[src/rtl/dmem_arbiter_pkg.sv]
// Shared types and sizing for the data-memory arbiter: FSM state, owner tag,
// the lane-vector type and the burst address helper.
package mem_arb_pkg;
  localparam int VEC_SIZE  = 4;
  localparam int REG_SIZE  = 16;
  localparam int DATA_SIZE = 8;
  localparam int MAX_WAIT  = 8;
  localparam int BURST_W   = 8;

  typedef logic [VEC_SIZE-1:0][DATA_SIZE-1:0] lanes_t;

  typedef enum logic [1:0] {ST_IDLE, ST_HOST, ST_DONE} state_e;
  typedef enum logic [1:0] {OWN_NONE, OWN_PIPE, OWN_HOST} owner_e;

  // Beat address wraps modulo 2^REG_SIZE.
  function automatic logic [REG_SIZE-1:0] beat_addr(input logic [REG_SIZE-1:0] base,
                                                   input logic [BURST_W-1:0]  idx);
    return base + REG_SIZE'(32'(idx) * 32'(VEC_SIZE));
  endfunction
endpackage

[src/rtl/dmem_arbiter_if.sv]
// Pipeline, host and memory-port signals of the arbiter. The slave modport is
// the arbiter's view; master is the surrounding environment.
interface dmem_arbiter_if;
  import mem_arb_pkg::*;

  logic                pipe_req, pipe_we, pipe_stall, pipe_rvalid;
  logic [REG_SIZE-1:0] pipe_addr;
  lanes_t              pipe_wdata, pipe_rdata;

  logic                host_req, host_we, host_beat, host_rvalid, host_done;
  logic [REG_SIZE-1:0] host_addr;
  logic [BURST_W-1:0]  host_len;
  lanes_t              host_wdata, host_rdata;

  logic                mem_we;
  logic [REG_SIZE-1:0] mem_addr;
  lanes_t              mem_wdata, mem_rdata;

  modport slave (
    input  pipe_req, pipe_we, pipe_addr, pipe_wdata,
    input  host_req, host_we, host_addr, host_len, host_wdata, mem_rdata,
    output pipe_stall, pipe_rvalid, pipe_rdata,
    output host_beat, host_rvalid, host_rdata, host_done,
    output mem_we, mem_addr, mem_wdata
  );

  modport master (
    output pipe_req, pipe_we, pipe_addr, pipe_wdata,
    output host_req, host_we, host_addr, host_len, host_wdata, mem_rdata,
    input  pipe_stall, pipe_rvalid, pipe_rdata,
    input  host_beat, host_rvalid, host_rdata, host_done,
    input  mem_we, mem_addr, mem_wdata
  );
endinterface

[src/rtl/dmem_arbiter_read_return.sv]
// Remembers who owned the port last cycle and whether it read, then steers
// mem_rdata back to that requester.
module arb_read_return
  import mem_arb_pkg::*;
(
  input  logic   clk,
  input  logic   reset,
  input  owner_e owner_i,
  input  logic   rd_i,
  input  lanes_t mem_rdata_i,
  output logic   pipe_rvalid_o,
  output lanes_t pipe_rdata_o,
  output logic   host_rvalid_o,
  output lanes_t host_rdata_o
);
  owner_e tag_q;
  logic   rd_q;

  always_ff @(posedge clk) begin
    if (reset) begin
      tag_q <= OWN_NONE;
      rd_q  <= 1'b0;
    end else begin
      tag_q <= owner_i;
      rd_q  <= rd_i;
    end
  end

  // Gated by reset so a read issued just before reset never returns.
  assign pipe_rvalid_o = !reset && rd_q && (tag_q == OWN_PIPE);
  assign host_rvalid_o = !reset && rd_q && (tag_q == OWN_HOST);
  assign pipe_rdata_o  = pipe_rvalid_o ? mem_rdata_i : '0;
  assign host_rdata_o  = host_rvalid_o ? mem_rdata_i : '0;
endmodule

[src/rtl/dmem_arbiter.sv]
// Single-port data-memory arbiter: zero-latency pipeline pass-through, host
// bursts with a starvation-bounding wait counter, one-cycle read return.
module dmem_arbiter
  import mem_arb_pkg::*;
(
  input  logic         clk,
  input  logic         reset,
  dmem_arbiter_if.slave bus
);
  localparam int WAIT_W = $clog2(MAX_WAIT + 1);

  state_e              state_q, state_d;
  logic [WAIT_W-1:0]   wait_q, wait_d;
  logic [BURST_W-1:0]  beat_q, beat_d, len_q, len_d;
  logic [REG_SIZE-1:0] base_q, base_d, addr_q, addr_d;
  logic                we_q, we_d;

  logic                force_grant, pipe_grant, host_start, host_act, last_beat;
  logic                mem_we_c, rd_c;
  logic [REG_SIZE-1:0] mem_addr_c;
  lanes_t              mem_wdata_c;
  owner_e              owner_c;

  assign force_grant = bus.host_req && (wait_q == WAIT_W'(MAX_WAIT));
  assign pipe_grant  = !reset && bus.pipe_req &&
                       ((state_q == ST_IDLE && !force_grant) || state_q == ST_DONE);
  assign host_start  = !reset && state_q == ST_IDLE && bus.host_req &&
                       (!bus.pipe_req || force_grant);
  assign host_act    = !reset && state_q == ST_HOST;
  assign last_beat   = beat_q == len_q - BURST_W'(1);

  always_comb begin
    state_d = state_q;
    beat_d  = beat_q;
    base_d  = base_q;
    len_d   = len_q;
    we_d    = we_q;
    case (state_q)
      ST_IDLE: if (host_start) begin
        base_d  = bus.host_addr;
        len_d   = bus.host_len;
        we_d    = bus.host_we;
        beat_d  = '0;
        state_d = (bus.host_len == '0) ? ST_DONE : ST_HOST;
      end
      ST_HOST: begin
        beat_d = beat_q + BURST_W'(1);
        if (last_beat) state_d = ST_DONE;
      end
      ST_DONE: state_d = ST_IDLE;
      default: state_d = ST_IDLE;
    endcase

    // Counts only while the host is actually waiting; a running burst ignores host_req.
    if (bus.host_req && !host_start && state_q != ST_HOST)
      wait_d = (wait_q == WAIT_W'(MAX_WAIT)) ? wait_q : wait_q + WAIT_W'(1);
    else
      wait_d = '0;
  end

  always_comb begin
    mem_we_c    = 1'b0;
    mem_addr_c  = reset ? '0 : addr_q;
    mem_wdata_c = '0;
    owner_c     = OWN_NONE;
    rd_c        = 1'b0;
    if (pipe_grant) begin
      mem_we_c    = bus.pipe_we;
      mem_addr_c  = bus.pipe_addr;
      mem_wdata_c = bus.pipe_we ? bus.pipe_wdata : '0;
      owner_c     = OWN_PIPE;
      rd_c        = !bus.pipe_we;
    end else if (host_act) begin
      mem_we_c    = we_q;
      mem_addr_c  = beat_addr(base_q, beat_q);
      mem_wdata_c = we_q ? bus.host_wdata : '0;
      owner_c     = OWN_HOST;
      rd_c        = !we_q;
    end
    addr_d = mem_addr_c;
  end

  always_ff @(posedge clk) begin
    if (reset) begin
      state_q <= ST_IDLE;
      wait_q  <= '0;
      beat_q  <= '0;
      len_q   <= '0;
      base_q  <= '0;
      we_q    <= 1'b0;
      addr_q  <= '0;
    end else begin
      state_q <= state_d;
      wait_q  <= wait_d;
      beat_q  <= beat_d;
      len_q   <= len_d;
      base_q  <= base_d;
      we_q    <= we_d;
      addr_q  <= addr_d;
    end
  end

  assign bus.mem_we     = mem_we_c;
  assign bus.mem_addr   = mem_addr_c;
  assign bus.mem_wdata  = mem_wdata_c;
  assign bus.pipe_stall = !reset && bus.pipe_req && !pipe_grant;
  assign bus.host_beat  = host_act;
  assign bus.host_done  = !reset && state_q == ST_DONE;

  arb_read_return u_rr (
    .clk          (clk),
    .reset        (reset),
    .owner_i      (owner_c),
    .rd_i         (rd_c),
    .mem_rdata_i  (bus.mem_rdata),
    .pipe_rvalid_o(bus.pipe_rvalid),
    .pipe_rdata_o (bus.pipe_rdata),
    .host_rvalid_o(bus.host_rvalid),
    .host_rdata_o (bus.host_rdata)
  );
endmodule
[src/flat_wrapper.sv]
// flat-port wrapper written by rule: the top's interface ports become plain ports
module dmem_arbiter_flat import mem_arb_pkg::*;
  (clk, reset, bus_pipe_req, bus_pipe_we, bus_pipe_addr, bus_pipe_wdata, bus_host_req, bus_host_we, bus_host_addr, bus_host_len, bus_host_wdata, bus_mem_rdata, bus_pipe_stall, bus_pipe_rvalid, bus_pipe_rdata, bus_host_beat, bus_host_rvalid, bus_host_rdata, bus_host_done, bus_mem_we, bus_mem_addr, bus_mem_wdata);
  dmem_arbiter_if bus_i ();
  input  logic clk;
  input  logic reset;
  input wire logic [$bits(bus_i.pipe_req)-1:0] bus_pipe_req;
  input wire logic [$bits(bus_i.pipe_we)-1:0] bus_pipe_we;
  input wire logic [$bits(bus_i.pipe_addr)-1:0] bus_pipe_addr;
  input wire logic [$bits(bus_i.pipe_wdata)-1:0] bus_pipe_wdata;
  input wire logic [$bits(bus_i.host_req)-1:0] bus_host_req;
  input wire logic [$bits(bus_i.host_we)-1:0] bus_host_we;
  input wire logic [$bits(bus_i.host_addr)-1:0] bus_host_addr;
  input wire logic [$bits(bus_i.host_len)-1:0] bus_host_len;
  input wire logic [$bits(bus_i.host_wdata)-1:0] bus_host_wdata;
  input wire logic [$bits(bus_i.mem_rdata)-1:0] bus_mem_rdata;
  output wire logic [$bits(bus_i.pipe_stall)-1:0] bus_pipe_stall;
  output wire logic [$bits(bus_i.pipe_rvalid)-1:0] bus_pipe_rvalid;
  output wire logic [$bits(bus_i.pipe_rdata)-1:0] bus_pipe_rdata;
  output wire logic [$bits(bus_i.host_beat)-1:0] bus_host_beat;
  output wire logic [$bits(bus_i.host_rvalid)-1:0] bus_host_rvalid;
  output wire logic [$bits(bus_i.host_rdata)-1:0] bus_host_rdata;
  output wire logic [$bits(bus_i.host_done)-1:0] bus_host_done;
  output wire logic [$bits(bus_i.mem_we)-1:0] bus_mem_we;
  output wire logic [$bits(bus_i.mem_addr)-1:0] bus_mem_addr;
  output wire logic [$bits(bus_i.mem_wdata)-1:0] bus_mem_wdata;
  assign bus_i.pipe_req = bus_pipe_req;
  assign bus_i.pipe_we = bus_pipe_we;
  assign bus_i.pipe_addr = bus_pipe_addr;
  assign bus_i.pipe_wdata = bus_pipe_wdata;
  assign bus_i.host_req = bus_host_req;
  assign bus_i.host_we = bus_host_we;
  assign bus_i.host_addr = bus_host_addr;
  assign bus_i.host_len = bus_host_len;
  assign bus_i.host_wdata = bus_host_wdata;
  assign bus_i.mem_rdata = bus_mem_rdata;
  assign bus_pipe_stall = bus_i.pipe_stall;
  assign bus_pipe_rvalid = bus_i.pipe_rvalid;
  assign bus_pipe_rdata = bus_i.pipe_rdata;
  assign bus_host_beat = bus_i.host_beat;
  assign bus_host_rvalid = bus_i.host_rvalid;
  assign bus_host_rdata = bus_i.host_rdata;
  assign bus_host_done = bus_i.host_done;
  assign bus_mem_we = bus_i.mem_we;
  assign bus_mem_addr = bus_i.mem_addr;
  assign bus_mem_wdata = bus_i.mem_wdata;
  dmem_arbiter u_core (.clk(clk), .reset(reset), .bus(bus_i));
endmodule
[config.mk]
export PLATFORM = asap7
export DESIGN_NAME = dmem_arbiter_flat
export DESIGN_NICKNAME = d
export VERILOG_FILES = /design/src/rtl/dmem_arbiter_pkg.sv /design/src/rtl/dmem_arbiter_if.sv /design/src/rtl/dmem_arbiter_read_return.sv /design/src/rtl/dmem_arbiter.sv /design/src/flat_wrapper.sv
export SDC_FILE = /design/constraint.sdc
export NUM_CORES = 1
export LEC_CHECK = 0
export BUFFER_PORTS_ARGS = -buffer_cell BUFx2_ASAP7_75t_R
export CORE_MARGIN = 1
export CORE_UTILIZATION = 43
export CORNER = BC
export DETAILED_ROUTE_END_ITERATION = 6
export PLACE_DENSITY_LB_ADDON = 0.05
export SYNTH_ARGS = -nofsm -noshare
export SYNTH_HDL_FRONTEND = slang
export SYNTH_SLANG_ARGS = --single-unit
[constraint.sdc]
# times in ps, capacitances in fF
create_clock -name clk -period 310 [get_ports clk]
set_input_delay 77.5 -clock clk [delete_from_list [all_inputs] [get_ports clk]]
set_output_delay 77.5 -clock clk [all_outputs]
set_load 0.5 [all_outputs]
[asap7_excerpts/config.mk]
# Excerpt of asap7/config.mk
# The design's config.mk overrides what is set with ?=.
export DONT_USE_CELLS          = *x1p*_ASAP7* *xp*_ASAP7*
export DONT_USE_CELLS          += SDF* ICG*
export MIN_ROUTING_LAYER       ?= M2
export MIN_CLK_ROUTING_LAYER   ?= M4
export MAX_ROUTING_LAYER       ?= M7
[asap7_excerpts/tech.lef]
# Excerpt of asap7/lef/asap7_tech_1x_201209.lef
LAYER M1
  TYPE ROUTING ;
  DIRECTION VERTICAL ;
  PITCH 0.036 ;
  WIDTH 0.018 ;
END M1
LAYER M2
  TYPE ROUTING ;
  DIRECTION HORIZONTAL ;
  WIDTH 0.018 ;
  PITCH 0.045 0.036 ;
END M2
LAYER M3
  TYPE ROUTING ;
  DIRECTION VERTICAL ;
  PITCH 0.036 ;
  WIDTH 0.018 ;
END M3
LAYER M4
  TYPE ROUTING ;
  DIRECTION HORIZONTAL ;
  PITCH 0.048 ;
  WIDTH 0.024 ;
END M4
LAYER M5
  TYPE ROUTING ;
  DIRECTION VERTICAL ;
  PITCH 0.048 ;
  WIDTH 0.024 ;
END M5
LAYER M6
  TYPE ROUTING ;
  DIRECTION HORIZONTAL ;
  PITCH 0.064 ;
  WIDTH 0.032 ;
END M6
LAYER M7
  TYPE ROUTING ;
  DIRECTION VERTICAL ;
  PITCH 0.064 ;
  WIDTH 0.032 ;
  TYPE ROUTING ;
  DIRECTION VERTICAL ;
END M7
# Excerpt of asap7/lef/asap7sc7p5t_28_R_1x_220121a.lef
SITE asap7sc7p5t
  CLASS CORE ;
  SIZE 0.054 BY 0.270 ;
END asap7sc7p5t
[asap7_excerpts/setRC.tcl]
# Excerpt of asap7/setRC.tcl
# Resistance in kohm and capacitance in fF, per um of wire. Final timing uses extracted values instead.
set_layer_rc -layer M2 -resistance 4.62311E-02 -capacitance 1.84542E-01
set_layer_rc -layer M3 -resistance 3.63251E-02 -capacitance 1.53955E-01
set_layer_rc -layer M4 -resistance 2.03083E-02 -capacitance 1.89434E-01
set_layer_rc -layer M5 -resistance 1.93005E-02 -capacitance 1.71593E-01
set_layer_rc -layer M6 -resistance 1.18619E-02 -capacitance 1.76146E-01
set_layer_rc -layer M7 -resistance 1.25311E-02 -capacitance 1.47030E-01
set_wire_rc -signal -resistance 3.23151E-02 -capacitance 1.73323E-01
set_wire_rc -clock -resistance 5.13971E-02 -capacitance 1.44549E-01
[asap7_excerpts/cells.lib]
/* Parts of the Liberty data used for synthesis and timing (excerpt, values as in the source). It
   holds, for a selection of cell families, the type with the most total area after synthesis of the
   first run. It also covers part of the worst setup path after layout of the first run. Some of
   that path's arcs have their delay table, with only the index points near the path's slews and
   loads. Of an arc's conditions, only those that set its delay on the path are kept. All files have
   the units and conditions of the first. Other cells, attributes and tables are omitted. */
/* asap7/lib/NLDM/asap7sc7p5t_AO_RVT_FF_nldm_211120.lib.gz */
library (asap7sc7p5t_AO_RVT_FF_nldm_211120) {
  delay_model : table_lookup;
  capacitive_load_unit (1,ff);
  leakage_power_unit : "1pW";
  time_unit : "1ps";
  voltage_unit : "1V";
  nom_temperature : 0;
  nom_voltage : 0.77;
  operating_conditions (PVT_0P77V_0C) {
    process : 1;
    temperature : 0;
    voltage : 0.77;
  }
  lu_table_template (delay_template_7x7_x1) {
    variable_1 : input_net_transition;
    variable_2 : total_output_net_capacitance;
  }
  cell (AO21x1_ASAP7_75t_R) {
    area : 0.08748;
    pin (Y) {
      direction : output;
      function : "(A1 * A2) + (B)";
      timing () {
        related_pin : "A1";
        timing_sense : positive_unate;
        timing_type : combinational;
        cell_fall (delay_template_7x7_x1) {
          index_1 ("5, 10, 20");
          index_2 ("1.44, 2.88");
          values ( \
            "16.4411, 20.2241", \
            "17.9323, 21.7202", \
            "20.8265, 24.6215" \
          );
        }
      }
    }
    pin (A1) {
      direction : input;
      capacitance : 0.620008;
    }
    pin (A2) {
      direction : input;
      capacitance : 0.634173;
    }
    pin (B) {
      direction : input;
      capacitance : 0.634463;
    }
  }
  cell (AO32x1_ASAP7_75t_R) {
    area : 0.11664;
    leakage_power () {
      value : 81.0493;
    }
    pin (Y) {
      direction : output;
      function : "(A1 * A2 * A3) + (B1 * B2)";
    }
    pin (A1) {
      direction : input;
      capacitance : 0.555933;
    }
    pin (A2) {
      direction : input;
      capacitance : 0.469737;
    }
    pin (A3) {
      direction : input;
      capacitance : 0.517448;
    }
    pin (B1) {
      direction : input;
      capacitance : 0.485909;
    }
    pin (B2) {
      direction : input;
      capacitance : 0.443089;
    }
  }
}
/* asap7/lib/NLDM/asap7sc7p5t_INVBUF_RVT_FF_nldm_220122.lib.gz */
library (asap7sc7p5t_INVBUF_RVT_FF_nldm_211120) {
  lu_table_template (delay_template_7x7_x1) {
    variable_1 : input_net_transition;
    variable_2 : total_output_net_capacitance;
  }
  cell (BUFx2_ASAP7_75t_R) {
    area : 0.0729;
    pin (Y) {
      direction : output;
      function : "A";
      timing () {
        related_pin : "A";
        timing_sense : positive_unate;
        timing_type : combinational;
        cell_fall (delay_template_7x7_x1) {
          index_1 ("5, 10, 20");
          index_2 ("1.44, 2.88");
          values ( \
            "13.3951, 15.6055", \
            "15.033, 17.2451", \
            "18.1586, 20.3794" \
          );
        }
      }
    }
    pin (A) {
      direction : input;
      capacitance : 0.577042;
    }
  }
}
/* asap7/lib/NLDM/asap7sc7p5t_OA_RVT_FF_nldm_211120.lib.gz */
library (asap7sc7p5t_OA_RVT_FF_nldm_211120) {
  lu_table_template (delay_template_7x7_x1) {
    variable_1 : input_net_transition;
    variable_2 : total_output_net_capacitance;
  }
  cell (OA211x2_ASAP7_75t_R) {
    area : 0.11664;
    pin (Y) {
      direction : output;
      function : "(A1 * B * C) + (A2 * B * C)";
      timing () {
        related_pin : "A2";
        timing_sense : positive_unate;
        timing_type : combinational;
        cell_fall (delay_template_7x7_x1) {
          index_1 ("10, 20, 40, 80");
          index_2 ("1.44, 2.88");
          values ( \
            "23.5575, 26.3436", \
            "26.6167, 29.4031", \
            "32.2548, 35.0184", \
            "40.6716, 43.6046" \
          );
        }
      }
    }
    pin (A1) {
      direction : input;
      capacitance : 0.541166;
    }
    pin (A2) {
      direction : input;
      capacitance : 0.570419;
    }
    pin (B) {
      direction : input;
      capacitance : 0.437017;
    }
    pin (C) {
      direction : input;
      capacitance : 0.447261;
    }
  }
  cell (OA21x2_ASAP7_75t_R) {
    area : 0.10206;
    leakage_power () {
      value : 118.393;
    }
    pin (Y) {
      direction : output;
      function : "(A1 * B) + (A2 * B)";
    }
    pin (A1) {
      direction : input;
      capacitance : 0.618357;
    }
    pin (A2) {
      direction : input;
      capacitance : 0.64849;
    }
    pin (B) {
      direction : input;
      capacitance : 0.636321;
    }
  }
  cell (OA222x2_ASAP7_75t_R) {
    area : 0.17496;
    pin (Y) {
      direction : output;
      function : "(A1 * B1 * C1) + (A1 * B1 * C2) + (A1 * B2 * C1) + (A1 * B2 * C2) + (A2 * B1 * C1) + (A2 * B1 * C2) + (A2 * B2 * C1) + (A2 * B2 * C2)";
      timing () {
        related_pin : "A2";
        timing_sense : positive_unate;
        timing_type : combinational;
        when : "(!A1 * !B1 * B2 * !C1 * C2)";
        cell_fall (delay_template_7x7_x1) {
          index_1 ("10, 20");
          index_2 ("1.44, 2.88");
          values ( \
            "21.2661, 24.12", \
            "23.5407, 26.3279" \
          );
        }
      }
    }
    pin (A1) {
      direction : input;
      capacitance : 0.652848;
    }
    pin (A2) {
      direction : input;
      capacitance : 0.609361;
    }
    pin (B1) {
      direction : input;
      capacitance : 0.608128;
    }
    pin (B2) {
      direction : input;
      capacitance : 0.56258;
    }
    pin (C1) {
      direction : input;
      capacitance : 0.611638;
    }
    pin (C2) {
      direction : input;
      capacitance : 0.578249;
    }
  }
}
/* asap7/lib/NLDM/asap7sc7p5t_SIMPLE_RVT_FF_nldm_211120.lib.gz */
library (asap7sc7p5t_SIMPLE_RVT_FF_nldm_250407) {
  lu_table_template (delay_template_7x7) {
    variable_1 : input_net_transition;
    variable_2 : total_output_net_capacitance;
  }
  cell (AND2x2_ASAP7_75t_R) {
    area : 0.08748;
    cell_leakage_power : 91.3895;
    leakage_power () {
      value : 91.3895;
    }
    pin (Y) {
      direction : output;
      function : "(A * B)";
    }
    pin (A) {
      direction : input;
      capacitance : 0.565527;
    }
    pin (B) {
      direction : input;
      capacitance : 0.577011;
    }
  }
  cell (OR3x2_ASAP7_75t_R) {
    area : 0.10206;
    pin (Y) {
      direction : output;
      function : "(A) + (B) + (C)";
      timing () {
        related_pin : "B";
        timing_sense : positive_unate;
        timing_type : combinational;
        cell_fall (delay_template_7x7) {
          index_1 ("5, 10, 20");
          index_2 ("2.88, 5.76");
          values ( \
            "26.8267, 31.5432", \
            "27.8852, 32.607", \
            "30.1221, 34.8466" \
          );
        }
      }
    }
    pin (A) {
      direction : input;
      capacitance : 0.654571;
    }
    pin (B) {
      direction : input;
      capacitance : 0.613134;
    }
    pin (C) {
      direction : input;
      capacitance : 0.643408;
    }
  }
}
/* asap7/lib/NLDM/asap7sc7p5t_SEQ_RVT_FF_nldm_220123.lib */
library (asap7sc7p5t_SEQ_RVT_FF_nldm_220123) {
  lu_table_template (delay_template_7x7) {
    variable_1 : input_net_transition;
    variable_2 : total_output_net_capacitance;
  }
  cell (DFFHQNx1_ASAP7_75t_R) {
    area : 0.2916;
    leakage_power () {
      value : 150.698;
    }
    pin (QN) {
      direction : output;
      function : "IQN";
      timing () {
        related_pin : "CLK";
        timing_sense : non_unate;
        timing_type : rising_edge;
        cell_fall (delay_template_7x7) {
          index_1 ("10, 20, 40");
          index_2 ("1.44, 2.88, 5.76");
          values ( \
            "37.3171, 43.095, 51.954", \
            "40.0331, 45.8049, 54.6668", \
            "43.9543, 49.7248, 58.5865" \
          );
        }
      }
    }
    pin (CLK) {
      direction : input;
      capacitance : 0.52201;
    }
    pin (D) {
      direction : input;
      capacitance : 0.62135;
    }
    ff (IQN,IQNN) {
      clocked_on : "CLK";
      next_state : "!D";
    }
  }
}
After elaboration in Yosys (flattened, before gate mapping)
Cells that the tools add are included.

Register bits: 58. Bits of input ports: 142. Output and inout bits: 118. Word-level logic and storage cells: 77.

$add $sub $neg: 4. Equal/unequal tests: 9. Muxes and demuxes: 21. Bitwise gates (word level): 1. Reduce and logical (&&, ||, !) cells: 32.

Operators by type and width (count): 32-bit 2-to-1 mux (6); 16-bit 2-to-1 mux (3); 16-bit by 10-bit adder with 16-bit output (1); 8-bit case mux with 2 select lines (1); 1-bit logical AND (15); 8-bit by 1-bit adder with 8-bit output, second input constant (1); 8-bit equality test (1); 8-bit zero test (1); 2-bit 2-to-1 mux (4); 8-bit 2-to-1 mux (1); 8-bit by 1-bit subtractor with 8-bit output, second input constant (1); 1-bit zero test (7); 2-bit by 1-bit inequality test with 1-bit output, second input constant (3); 2-bit AND reduction (3); 1-bit 2-to-1 mux (5); 4-bit by 1-bit adder with 4-bit output, second input constant (1); 2-bit by 1-bit equality test with 1-bit output, second input constant (2); 2-bit equality test, second input constant (2); 4-bit equality test, second input constant (1); 2-bit case mux with 2 select lines (1); 2-bit OR reduction (2); 2-bit zero test (1); 1-bit logical OR (2); 2-bit nonzero test (1); 1-bit inverter (1).

Depth between registers and ports, before layout
Gate-level depths: netlist of the first run.

Depth after elaboration: 9. Gate-level depth with buffers: 9. Gate-level depth less buffers: 8.

Cells and area by module
From an unflattened synthesis of the first run, not the netlist that was laid out.

Cell total of the unflattened synthesis: 504. Area, all modules: 63.379 µm².

Modules (own cells, without submodules): dmem_arbiter (instances 1, cells each 408, area an instance 52.255 µm², seq. area each 16.038 µm²); arb_read_return (instances 1, cells each 96, area an instance 11.125 µm², seq. area each 0.875 µm²).

Worst setup path after synthesis of the first run
OpenSTA, ideal clock, no wires.

Kind: register to output. From: register u_core.beat_q[0]. To: output port bus_mem_addr[15]. Arrival: 229.4 ps. Data required time: 232.5 ps. Slack: 3.1 ps. Cell stages (with the launch flop): 10. Path buffers: 1. Path through: DFFHQNx1 BUFx2 NOR2x1 FAx1 MAJx2 MAJx2 OR3x1 AND2x2 OR4x1 AND3x1.

Word-level cells in the longest chain between the ends: 3.

Ends and longest elaborated chain: start: declaration (RTL line dmem_arbiter.sv:14) `logic [BURST_W-1:0] beat_q, beat_d, len_q, len_d;`; start signal: assignment (RTL line dmem_arbiter.sv:95) `beat_q <= beat_d;`; 16-bit by 10-bit adder with 16-bit output (RTL line dmem_arbiter_pkg.sv:18) `return base + REG_SIZE'(32'(idx) * 32'(VEC_SIZE));`; 16-bit 2-to-1 mux (RTL line dmem_arbiter.sv:73) `end else if (host_act) begin`; 16-bit 2-to-1 mux (RTL line dmem_arbiter.sv:67) `if (pipe_grant) begin`; end: declaration (RTL line flat_wrapper.sv:25) `output wire logic [$bits(bus_i.mem_addr)-1:0] bus_mem_addr;`.

No other way between the ends.

Worst setup path in the final report of the first run
From: register u_core.beat_q[0]. To: output port bus_mem_addr[11].

The elaborated chain is that of the path after synthesis.

Use of the excerpt's cells after synthesis of the first run
Cells by type: DFFHQNx1 (count 58, total area 16.913 µm²); AND2x2 (count 73, total area 6.386 µm²); AO32x1 (count 32, total area 3.732 µm²); OA21x2 (count 31, total area 3.164 µm²); BUFx2 (count 32, total area 2.333 µm²); AO21x1 (count 20, total area 1.750 µm²); OA211x2 (count 7, total area 0.816 µm²); OA222x2 (count 1, total area 0.175 µm²); other types (29) (count 253, total area 26.594 µm²); all cells (count 507, total area 61.863 µm²).

Slew, load and delay along the final worst setup path of the first run
Extracted parasitics: loads include the wires, and delays are computed at the effective capacitance, not at the whole load.

Kind: register to output. Launch clock arrival: 46.3 ps.

Arc by arc: DFFHQNx1 (pins CLK -> QN, transitions rise -> fall, wire delay to the input 0.0 ps, input slew 15.7 ps, load capacitance 1.85 fF, arc delay 40.5 ps, arrival at the output 86.8 ps); BUFx3 (pins A -> Y, transitions fall -> fall, wire delay to the input 0.1 ps, input slew 19.8 ps, load capacitance 9.05 fF, arc delay 23.5 ps, arrival at the output 110.3 ps); OA222x2 (pins A2 -> Y, transitions fall -> fall, wire delay to the input 1.0 ps, input slew 19.6 ps, load capacitance 0.85 fF, arc delay 22.3 ps, arrival at the output 133.6 ps); OR3x2 (pins B -> Y, transitions fall -> fall, wire delay to the input 0.1 ps, input slew 8.6 ps, load capacitance 3.65 fF, arc delay 28.5 ps, arrival at the output 162.2 ps); OA221x2 (pins B1 -> Y, transitions fall -> fall, wire delay to the input 0.8 ps, input slew 16.8 ps, load capacitance 6.70 fF, arc delay 33.2 ps, arrival at the output 196.3 ps); OA211x2 (pins A2 -> Y, transitions fall -> fall, wire delay to the input 0.7 ps, input slew 24.1 ps, load capacitance 0.63 fF, arc delay 26.2 ps, arrival at the output 223.1 ps); AO21x1 (pins A1 -> Y, transitions fall -> fall, wire delay to the input 0.0 ps, input slew 9.1 ps, load capacitance 1.88 fF, arc delay 18.7 ps, arrival at the output 241.9 ps); OA22x2 (pins B1 -> Y, transitions fall -> fall, wire delay to the input 0.3 ps, input slew 13.1 ps, load capacitance 0.68 fF, arc delay 19.4 ps, arrival at the output 261.5 ps); BUFx2 (pins A -> Y, transitions fall -> fall, wire delay to the input 0.1 ps, input slew 6.7 ps, load capacitance 0.67 fF, arc delay 12.8 ps, arrival at the output 274.4 ps).

Arrival: 274.4 ps. Data required time: 232.5 ps. Slack: -41.9 ps.

==> run summary, run 1 <==
status -> finished, violations left
failing checks -> negative setup slack
Setup TNS Final -> -364 ps
CP arrival -> 274 ps
FF-to-FF End -> u_core.addr_q[11]
DRC -> 0
clock share of power -> 0.327
top cell type's share of synthesized area -> 0.273
Synth area leaders -> DFFHQNx1, AND2x2, AO32x1
Stages on worst setup path -> 8
commonest non-fill, non-tap cells in the layout -> BUFx2, AND2x2, BUFx3
crit-path max FO -> 10
Fin. Hold Viols -> 0
Seq cells post-synth -> 58
RR Startpoint -> u_core.beat_q[0]
Worst path max stage delay -> 40 ps
fill cell count -> 790
# hold bufs at CTS -> 0
RSZ-0062 raised after global routing -> true
RD Place Congestion -> 0.655
largest area contributor in the netlist -> DFFHQNx1
I/O pin cnt -> 260
Power Density -> 9180 nW/um^2
Psw -> 221 uW
Area growth syn-to-layout -> 43.0%
Lkg Pwr -> 0.0626 uW
Syn Nets -> 650
minimum clock period -> 352 ps
Max stage delay cell, worst path -> DFFHQNx1
Root Driver -> BUFx4
detailed-placement wirelength estimate -> 1520 um
share of cells above drive strength 1 -> 0.627
peak supply drop -> 2550 uV
clock latency on the worst-skew pair -> 47 ps
part of the power in registers -> 0.401
detailed-route via count -> 6,170
Via-to-Cell Ratio -> 6.97
first-pass GRT wire length -> 2800 um
core area -> 142 um^2
combinational power share -> 0.271
Worst Setup End Kind -> output port
Inserted Clock Buffers -> 9
Reg2Reg Depth -> 8
Nets -> 936
final worst setup slack -> -41.9 ps
Worst Path Required -> 233 ps
crit start category -> register
antenna cells -> 0
Starting DRT DRC Count -> 199
commonest non-fill, non-tap cell in the layout -> BUFx2
Top Family by Delay on Critical Path -> compound AO/OA/AOI/OAI gates
sw frac -> 0.272
antenna-violating nets left -> 0
Routed WL -> 1860 um
clk sinks -> 58
Core Rows -> 44
average wire per standard cell -> 2.11 um
hold path depth -> 3
Seq/Total Area, Yosys -> 0.273
die span in x -> 14.0 um
Reg2Reg Setup Slack -> 90 ps
WHS -> 41.4 ps
number of port buffers -> 259
skew final -> 3.68 ps
final slew viol count -> 0
Crit Path Category -> register to output port
H-tree Lvls -> 3
global route total overflow -> 0
vias in the first global route -> 5,634
Critical Path End -> bus_mem_addr[11]
DIE HEIGHT -> 14.0 um
Longest Clk Path Bufs -> 2
hold crit path type -> input port to register
slew at the pin closest to its max-slew limit -> 81.4 ps
Initial Util -> 0.436
fin crit share -> 1.14
Slew HR -> 0.746
clock-pin slew on the worst setup and hold paths -> 16 ps
largest net degree at the start of global routing -> 44
Mapped Area -> 61.9 um^2
final setup vio count -> 13
Die ar. -> 196 um^2
TritonCTS clock tree -> built
P_int -> 591 uW
Buf/Inv on CP -> 2
Post-Syn Area per Cell -> 0.122 um^2
warnings from Yosys -> 1
CP Cell Sequence -> BUFx3 -> OA222x2 -> OR3x2 -> OA221x2 -> OA211x2 -> AO21x1 -> OA22x2 -> BUFx2
Yosys cell types -> 37
maxcap violations -> 0
Post-Synthesis Cells -> 507
DR pass1 iterations -> 4
Fmax achieved -> 2.84 GHz
GRT Util Overall -> 0.112
Worst Setup SP -> u_core.beat_q[0]
==> timing repair <==
item	in CTS	in global routing
cloned	0	1
pin swaps	18	11
endpoints found under the setup margin	49	49
setup buffers	13	3
gates resized for setup	20	18
==> routing by layer <==
metal / part of all wire / track usage / vias up / wire length (um)
M5: 0.067 / 0.0475 / 2 / 125
M6: 0 / 0 / 2 / 0
M2: 0.36 / 0.236 / 3175 / 671
M3: 0.44 / 0.213 / 452 / 826
M4: 0.13 / 0.0508 / 147 / 239
M7: 0 / 0 / - / 0
M1: - / - / 2392 / -
==> registers in the layout, indices dropped and copies added (netlist names) <==
| signal | cells |
|---|---|
| u_core.we_q | 1 |
| u_core.base_q | 16 |
| u_core.wait_q | 4 |
| u_core.len_q | 8 |
| u_core.state_q | 2 |
| u_core.beat_q | 8 |
| u_core.addr_q | 16 |
| u_core.u_rr.rd_q | 1 |
| u_core.u_rr.tag_q | 2 |
==> cell usage after synthesis <==
| cell type | instances |
|---|---|
| AND2x2 | 73 |
| AND3x1 | 20 |
| AND4x1 | 7 |
| AND5x1 | 4 |
| AO21x1 | 20 |
| AO221x1 | 11 |
| AO22x1 | 10 |
| AO32x1 | 32 |
| AOI211x1 | 3 |
| AOI21x1 | 8 |
| AOI22x1 | 2 |
| BUFx2 | 32 |
| BUFx3 | 10 |
| BUFx4f | 1 |
| BUFx6f | 1 |
| DFFHQNx1 | 58 |
| FAx1 | 1 |
| INVx1 | 35 |
| INVx3 | 1 |
| MAJx2 | 6 |
| NAND2x1 | 19 |
| NAND3x1 | 1 |
| NOR2x1 | 6 |
| OA211x2 | 7 |
| OA21x2 | 31 |
| OA221x2 | 1 |
| OA222x2 | 1 |
| OA22x2 | 3 |
| OAI21x1 | 27 |
| OAI22x1 | 6 |
| OR2x2 | 7 |
| OR3x1 | 29 |
| OR4x1 | 6 |
| OR5x1 | 2 |
| XNOR2x1 | 4 |
| XNOR2x2 | 15 |
| XOR2x2 | 7 |
==> final cells by class <==
type	count	area [um^2]	share of cell area
well taps	88	2.57	0.0290
flip-flops and latches	58	17.0	0.192
clock buffers	13	1.82	0.0206
multi-input cells	369	40.2	0.454
inverters	36	1.71	0.0193
repair buffers	319	25.0	0.283
clock inverters	2	0.175	0.00198
==> logic make-up after synthesis <==
| group | synth area share |
|---|---|
| adder cells (fa/ha/maj) | 0.0160 |
| buffers and inverters | 0.0820 |
| XOR/XNOR | 0.0683 |
| AND/OR/NAND/NOR | 0.253 |
| flip-flops | 0.273 |
| AO/OA/AOI/OAI | 0.307 |
==> through the flow <==
step	util	instance area (um^2)	cells	worst slack, ps	total power [uW]
after floorplan	-	61.9	507	3.10	464
after global placement	0.593	84.1	854	-12.9	545
after detailed placement	0.593	84.1	854	-15.6	546
after CTS	0.618	87.7	881	-44.5	812
after global routing	0.624	88.5	885	-50.1	837
final	0.624	88.5	885	-41.9	812
==> power by group through the flow <==
stage	Clock [uW]	Combinational, uW	Sequential [uW]
floorplan	0	130	334
global placement	0	209	336
detailed placement	0	210	336
CTS	269	216	326
global route	280	230	327
finish	266	221	326
==> worst min-delay path by stage <==
stage           startpoint  slack (ps)               end
2_1_floorplan  u_core.we_q          39  u_core.u_rr.rd_q
3_3_place_gp   u_core.we_q          43       u_core.we_q
3_5_place_dp   u_core.we_q          44       u_core.we_q
4_1_cts        bus_host_we          40       u_core.we_q
5_1_grt        bus_host_we          38       u_core.we_q
6_report       bus_host_we          41       u_core.we_q
==> worst register-to-register path: cells and delay by family, from the launching register on <==
kind | cells | stage delay (ps)
buffers and inverters | 2 | 42
flip-flops | 1 | 40
AO/OA/AOI/OAI | 5 | 102
AND/OR/NAND/NOR | 1 | 29
Power figures use the tool's default switching activity.
==> run 2, diff against run 1 <==
--- a/config.mk
+++ b/config.mk
@@ -14,3 +14,4 @@
 export SYNTH_ARGS = -nofsm -noshare
 export SYNTH_HDL_FRONTEND = slang
 export SYNTH_SLANG_ARGS = --single-unit
+export TNS_END_PERCENT = 50
==> run 2 against run 1 <==
The flow still finishes with violations (negative setup slack). Die area is the same. Sequential power about the same. Clock power about the same. Critical path depth unchanged. Total power hardly changed. Final cell count unchanged. Clock skew down 0.38 ps. First-iteration DRC count increased by 7.0%. Clock-buffer cell count unchanged. Register-to-register slack about the same. Global-route usage unchanged. Critical path type unchanged. Largest cell class unchanged. Largest power group unchanged.
==> run summary, run 2 (same netlist as run 1, synthesis figures left out) <==
status -> finished, violations left (unchanged)
failing checks -> negative setup slack (unchanged)
slew at the pin closest to its max-slew limit -> 85.2 ps (was 81.4 ps)
Longest Clk Path Bufs -> 2 (unchanged)
hold crit path type -> input port to register (unchanged)
post-layout instance area -> 88.4 um^2 (was 88.5 um^2)
Initial Util -> 0.436 (unchanged)
Worst Path Required -> 233 ps (about the same)
RSZ-0062 raised after global routing -> true (unchanged)
I/O pin cnt -> 260 (unchanged)
Power Density -> 9190 nW/um^2 (was 9180 nW/um^2)
M4 wire length -> 235 um (was 239 um)
CP arrival -> 276 ps (was 274 ps)
top flop regs -> u_core.addr_q x16, u_core.base_q x16 (unchanged)
Via-to-Cell Ratio -> 6.95 (was 6.97)
detailed-route via count -> 6,149 (was 6,170)
Starting DRT DRC Count -> 213 (was 199)
final slew viol count -> 0 (unchanged)
final worst setup slack -> -43.0 ps (was -41.9 ps)
antenna-violating nets left -> 0 (unchanged)
minimum clock period -> 353 ps (was 352 ps)
Core Rows -> 44 (unchanged)
maxcap violations -> 0 (unchanged)
clock-pin slew on the worst setup and hold paths -> 15 ps (was 16 ps)
crit start category -> register (unchanged)
post-route insts no fill -> 885 (unchanged)
Routed WL -> 1870 um (was 1860 um)
antenna cells -> 0 (unchanged)
Place WS -> -15.6 ps (unchanged)
clock latency on the worst-skew pair -> 47 ps (about the same)
M3 wire length -> 821 um (was 826 um)
Inserted Clock Buffers -> 9 (unchanged)
Die ar. -> 196 um^2 (unchanged)
peak supply drop -> 2550 uV (about the same)
DRC -> 0 (unchanged)
die span in x -> 14.0 um (unchanged)
global route total overflow -> 0 (unchanged)
crit-path max FO -> 10 (unchanged)
Lkg Pwr -> 0.0626 uW (about the same)
area post-placement -> 84.1 um^2 (unchanged)
Crit Path Category -> register to output port (unchanged)
Root Driver -> BUFx4 (unchanged)
DR pass1 iterations -> 4 (unchanged)
core area -> 142 um^2 (unchanged)
placed insts -> 854 (unchanged)
H-tree Lvls -> 3 (unchanged)
share of cells above drive strength 1 -> 0.627 (unchanged)
fill cell count -> 790 (unchanged)
first-pass GRT wire length -> 2800 um (unchanged)
# hold bufs at CTS -> 0 (unchanged)
M2 WL -> 680 um (was 671 um)
Fmax achieved -> 2.83 GHz (was 2.84 GHz)
Nets -> 936 (unchanged)
skew final -> 3.30 ps (was 3.68 ps)
TritonCTS clock tree -> built (unchanged)
GRT Util Overall -> 0.112 (unchanged)
average wire per standard cell -> 2.11 um (about the same)
final setup vio count -> 14 (was 13)
commonest non-fill, non-tap cell in the layout -> BUFx2 (unchanged)
Area growth syn-to-layout -> 43.0% (about the same)
detailed-placement wirelength estimate -> 1520 um (unchanged)
largest net degree at the start of global routing -> 44 (unchanged)
clk sinks -> 58 (unchanged)
fin crit share -> 1.14 (about the same)
DIE HEIGHT -> 14.0 um (unchanged)
commonest non-fill, non-tap cells in the layout -> BUFx2, AND2x2, BUFx3 (unchanged)
Fin. Hold Viols -> 0 (unchanged)
Worst Setup End Kind -> output port (unchanged)
WHS -> 41.7 ps (was 41.4 ps)
vias in the first global route -> 5,634 (unchanged)
Slew HR -> 0.734 (was 0.746)
RD Place Congestion -> 0.655 (unchanged)
number of port buffers -> 259 (unchanged)
run 2: cell types whose count changed in the layout (fill, tap and decap cells not counted):
cell    delta
BUFx4f     +1
BUFx2      +1
BUFx6f     -1
BUFx3      -1
run 2: where the power goes:
part / total [uW] / switching, uW / internal [uW]
sequential: 326 / 17.1 / 309
clock: 266 / 113 / 153
combinational: 220 / 91.4 / 129
run 2: area by class of cell:
cell class                      instances  area [um^2]  share of cell area
Clock inverter                          2        0.175             0.00198
Inverter                               36         1.71              0.0193
Timing Repair Buffer                  319         25.0               0.283
Clock buffer                           13         1.82              0.0206
Sequential cell                        58         17.0               0.192
Tap cell                               88         2.57              0.0290
Multi-Input combinational cell        369         40.2               0.455
run 2: worst max-delay path, cell delays in order, from the launching register on:
cell	delay [ps]
DFFHQNx1	40
BUFx3	23
OA222x2	22
OR3x2	29
OA221x2	33
OA211x2	26
AO21x1	19
OA22x2	19
BUFx2	13
run 2: timing repair:
| action | 4_1_cts | 5_1_grt |
|---|---|---|
| pin swaps | 18 | 11 |
| setup buffers | 13 | 3 |
| cloned | 0 | 1 |
| endpoints found under the setup margin | 49 | 49 |
| resized for setup | 20 | 16 |
run 2: per-stage QoR:
| step | total power [uW] | TNS (ps) | utilization |
|---|---|---|---|
| after floorplan | 464 | 0 | - |
| after global placement | 545 | -252 | 0.593 |
| after detailed placement | 546 | -315 | 0.593 |
| after CTS | 812 | -414 | 0.618 |
| after global routing | 837 | -530 | 0.624 |
| final | 813 | -365 | 0.624 |
run 2: layer usage:
| metal | track usage | up-vias |
|---|---|---|
| M4 | 0.0508 | 144 |
| M3 | 0.213 | 440 |
| M7 | 0 | - |
| M5 | 0.0475 | 4 |
| M2 | 0.236 | 3168 |
| M6 | 0 | 2 |
| M1 | - | 2391 |
run 2: worst paths after layout:
check / start / to / depth (start not counted) / slack (ps)
worst max-delay path: u_core.beat_q[0] / bus_mem_addr[11] / 8 / -43
worst min-delay path: bus_host_we / u_core.we_q / 3 / 42
worst max register to register: u_core.beat_q[0] / u_core.addr_q[9] / 7 / 89
worst min register to register: u_core.we_q / u_core.we_q / 2 / 45
==> run 3, diff against run 2 <==
--- a/config.mk
+++ b/config.mk
@@ -5,9 +5,10 @@
 export SDC_FILE = /design/constraint.sdc
 export NUM_CORES = 1
 export LEC_CHECK = 0
+export ABC_AREA = 1
 export BUFFER_PORTS_ARGS = -buffer_cell BUFx2_ASAP7_75t_R
 export CORE_MARGIN = 1
-export CORE_UTILIZATION = 43
+export CORE_UTILIZATION = 44
 export CORNER = BC
 export DETAILED_ROUTE_END_ITERATION = 6
 export PLACE_DENSITY_LB_ADDON = 0.05
==> run 3 against run 2 <==
The run still ends with negative setup slack unresolved. Combinational power increased by 46%. Synthesized cell count increased by 11%. Critical path depth increased by 4. Total power increased by 13%. Synthesized area increased by 6.7%. Clock power decreased by 4%. Worst setup slack improved by 27 ps. Largest power group unchanged.
==> run summary, run 3 <==
status -> finished, violations left (unchanged)
failing checks -> negative setup slack (unchanged)
average wire per standard cell -> 1.87 um (was 2.11 um)
vias in the first global route -> 5,745 (was 5,634)
Worst Path Required -> 233 ps (about the same)
number of port buffers -> 259 (unchanged)
detailed-route via count -> 6,010 (was 6,149)
top flop regs -> u_core.addr_q x16, u_core.base_q x16 (unchanged)
Fmax achieved -> 3.07 GHz (was 2.83 GHz)
detailed-placement wirelength estimate -> 1480 um (was 1520 um)
clk sinks -> 58 (unchanged)
share of cells above drive strength 1 -> 0.576 (was 0.627)
Setup TNS Final -> -374 ps (was -365 ps)
crit-path max FO -> 4 (was 10)
multi-input logic area -> 43.0 um^2 (was 40.2 um^2)
final worst setup slack -> -15.7 ps (was -43.0 ps)
warnings from Yosys -> 1 (unchanged)
I/O pin cnt -> 260 (unchanged)
Buf/Inv on CP -> 4 (was 2)
Post-Syn Area per Cell -> 0.117 um^2 (was 0.122 um^2)
skew final -> 2.64 ps (was 3.30 ps)
post-route insts no fill -> 961 (was 885)
Core Util, Final -> 0.637 (was 0.624)
GRT Util Overall -> 0.105 (was 0.112)
final setup vio count -> 42 (was 14)
CP Cell Sequence -> INVx1 -> NAND2x2 -> AND2x2 -> INVx1 -> OAI21x1 -> NOR2x1 -> OAI21x1 -> INVx1 -> NAND2x1 -> NAND2x1 -> AOI21x1 -> BUFx3 (was BUFx3 -> OA222x2 -> OR3x2 -> OA221x2 -> OA211x2 -> AO21x1 -> OA22x2 -> BUFx2)
Routed WL -> 1800 um (was 1870 um)
Worst path max stage delay -> 51 ps (was 40 ps)
global route total overflow -> 0 (unchanged)
Worst Setup End Kind -> output port (unchanged)
commonest non-fill, non-tap cells in the layout -> BUFx2, BUFx3, INVx1 (was BUFx2, AND2x2, BUFx3)
Top Family by Delay on Critical Path -> simple AND/OR/NAND/NOR gates (was compound AO/OA/AOI/OAI gates)
H-tree Lvls -> 3 (unchanged)
first-pass GRT wire length -> 2720 um (was 2800 um)
DRC -> 0 (unchanged)
Yosys cell types -> 31 (was 37)
Seq/Total Area, Yosys -> 0.256 (was 0.273)
DIE HEIGHT -> 14.2 um (was 14.0 um)
Root Driver -> BUFx4 (unchanged)
clock-pin slew on the worst setup and hold paths -> 14 ps (was 15 ps)
Seq cells post-synth -> 58 (unchanged)
fin crit share -> 1.05 (was 1.14)
Synth area leaders -> DFFHQNx1, AND2x2, AOI21x1 (was DFFHQNx1, AND2x2, AO32x1)
Mapped Area -> 66.0 um^2 (was 61.9 um^2)
TritonCTS clock tree -> built (unchanged)
commonest non-fill, non-tap cell in the layout -> BUFx2 (unchanged)
largest area contributor in the netlist -> DFFHQNx1 (unchanged)
count leader, synth -> INVx1 (was AND2x2)
Die ar. -> 203 um^2 (was 196 um^2)
fill cell count -> 843 (was 790)
DR pass1 iterations -> 2 (was 4)
hold crit path type -> register to register (was input port to register)
top cell type's share of synthesized area -> 0.256 (was 0.273)
Crit Path Category -> register to output port (unchanged)
# hold bufs at CTS -> 0 (unchanged)
slew at the pin closest to its max-slew limit -> 76.9 ps (was 85.2 ps)
Initial Util -> 0.445 (was 0.436)
Syn Nets -> 705 (was 650)
Lkg Pwr -> 0.0655 uW (was 0.0626 uW)
Via-to-Cell Ratio -> 6.25 (was 6.95)
Max stage delay cell, worst path -> DFFHQNx1 (unchanged)
Synth Flop Type -> DFFHQNx1 (unchanged)
Post-Synthesis Cells -> 562 (was 507)
minimum clock period -> 326 ps (was 353 ps)
Longest Clk Path Bufs -> 2 (unchanged)
most used cell, CP -> INVx1
core area -> 148 um^2 (was 142 um^2)
RD Place Congestion -> 0.624 (was 0.655)
Area growth syn-to-layout -> 43.0% (about the same)
Inserted Clock Buffers -> 9 (unchanged)
placed insts -> 910 (was 854)
peak supply drop -> 2380 uV (was 2550 uV)
Starting DRT DRC Count -> 120 (was 213)
Slew HR -> 0.760 (was 0.734)
antenna cells -> 0 (unchanged)
Nets -> 1,009 (was 936)
Fin. Hold Viols -> 0 (unchanged)
Core Rows -> 45 (was 44)
antenna-violating nets left -> 0 (unchanged)
CP arrival -> 248 ps (was 276 ps)
RSZ-0062 raised after global routing -> true (unchanged)
maxcap violations -> 0 (unchanged)
FF/Latch Area -> 17.0 um^2 (about the same)
die span in x -> 14.2 um (was 14.0 um)
final slew viol count -> 0 (unchanged)
Power Density -> 9760 nW/um^2 (was 9190 nW/um^2)
crit start category -> register (unchanged)
Synth top cells by count -> INVx1, AND2x2, DFFHQNx1 (was AND2x2, DFFHQNx1, INVx1)
async set-reset flop share out of synthesis -> 0 (unchanged)
largest net degree at the start of global routing -> 34 (was 44)
clock latency on the worst-skew pair -> 46 ps (was 47 ps)
-- run 3: layer usage --
layer / GRT usage / wire, um / vias to the layer above
M7: 0 / 0 / -
M1: - / - / 2472
M6: 0 / 0 / 0
M5: 0.0425 / 112 / 0
M2: 0.222 / 667 / 3030
M4: 0.0463 / 229 / 126
M3: 0.202 / 786 / 382
-- run 3: logic make-up (layout without fill, tap and decap cells) --
group | after synthesis | count (layout) | share of synthesized area
AO/OA/AOI/OAI | 181 | 181 | 0.332
AND/OR/NAND/NOR | 193 | 193 | 0.276
flip-flops | 58 | 58 | 0.256
buffers and inverters | 114 | 423 | 0.0961
adder cells (fa/ha/maj) | 1 | 1 | 0.00309
XOR/XNOR | 15 | 15 | 0.0364
-- run 3: metrics by stage --
stage	power, uW	hold slack (ps)	worst slack (ps)	cell area (um^2)
after floorplan	551	34.4	19.4	66.0
after global placement	643	35.6	14.1	87.7
after detailed placement	646	35.3	11.7	87.7
after CTS	915	36.8	-16.9	92.6
after global routing	949	38.2	-30.5	94.4
final	921	36.9	-15.7	94.4
-- run 3: repair_timing --
item,in CTS,in global routing
pin swaps,25,30
setup endpoints to repair,45,49
setup buffers,20,12
resized for setup,52,20
gates cloned,2,2
-- run 3: area by class of cell --
class / instances / share of cell area
sequential: 58 / 0.180
tap: 90 / 0.0278
inverter: 84 / 0.0400
timing repair buffer: 323 / 0.276
clock buffer: 16 / 0.0207
multi-input combinational: 390 / 0.455
-- run 3: final timing paths --
| kind | startpoint | to | slack, ps | cells after the start |
|---|---|---|---|---|
| setup / recovery | u_core.base_q[4] | bus_mem_addr[15] | -16 | 12 |
| hold / removal | u_core.len_q[5] | u_core.len_q[5] | 37 | 1 |
| setup reg to reg | u_core.state_q[1] | u_core.len_q[5] | 96 | 7 |
| hold reg to reg | u_core.len_q[5] | u_core.len_q[5] | 37 | 1 |
-- run 3: worst register-to-register path, stage by stage, from the launching register on --
cell and delay [ps]:
DFFHQNx1 40, BUFx3 27, AND2x2 21, INVx1 6, AO21x1 22, OR2x2 40
BUFx6f 35, OAI22x1 10
-- run 3: report_power, final --
group | internal (uW) | total (uW) | switching [uW]
Combinational | 164 | 321 | 157
Sequential | 324 | 344 | 19.3
Clock | 154 | 256 | 103
Total | 642 | 921 | 279
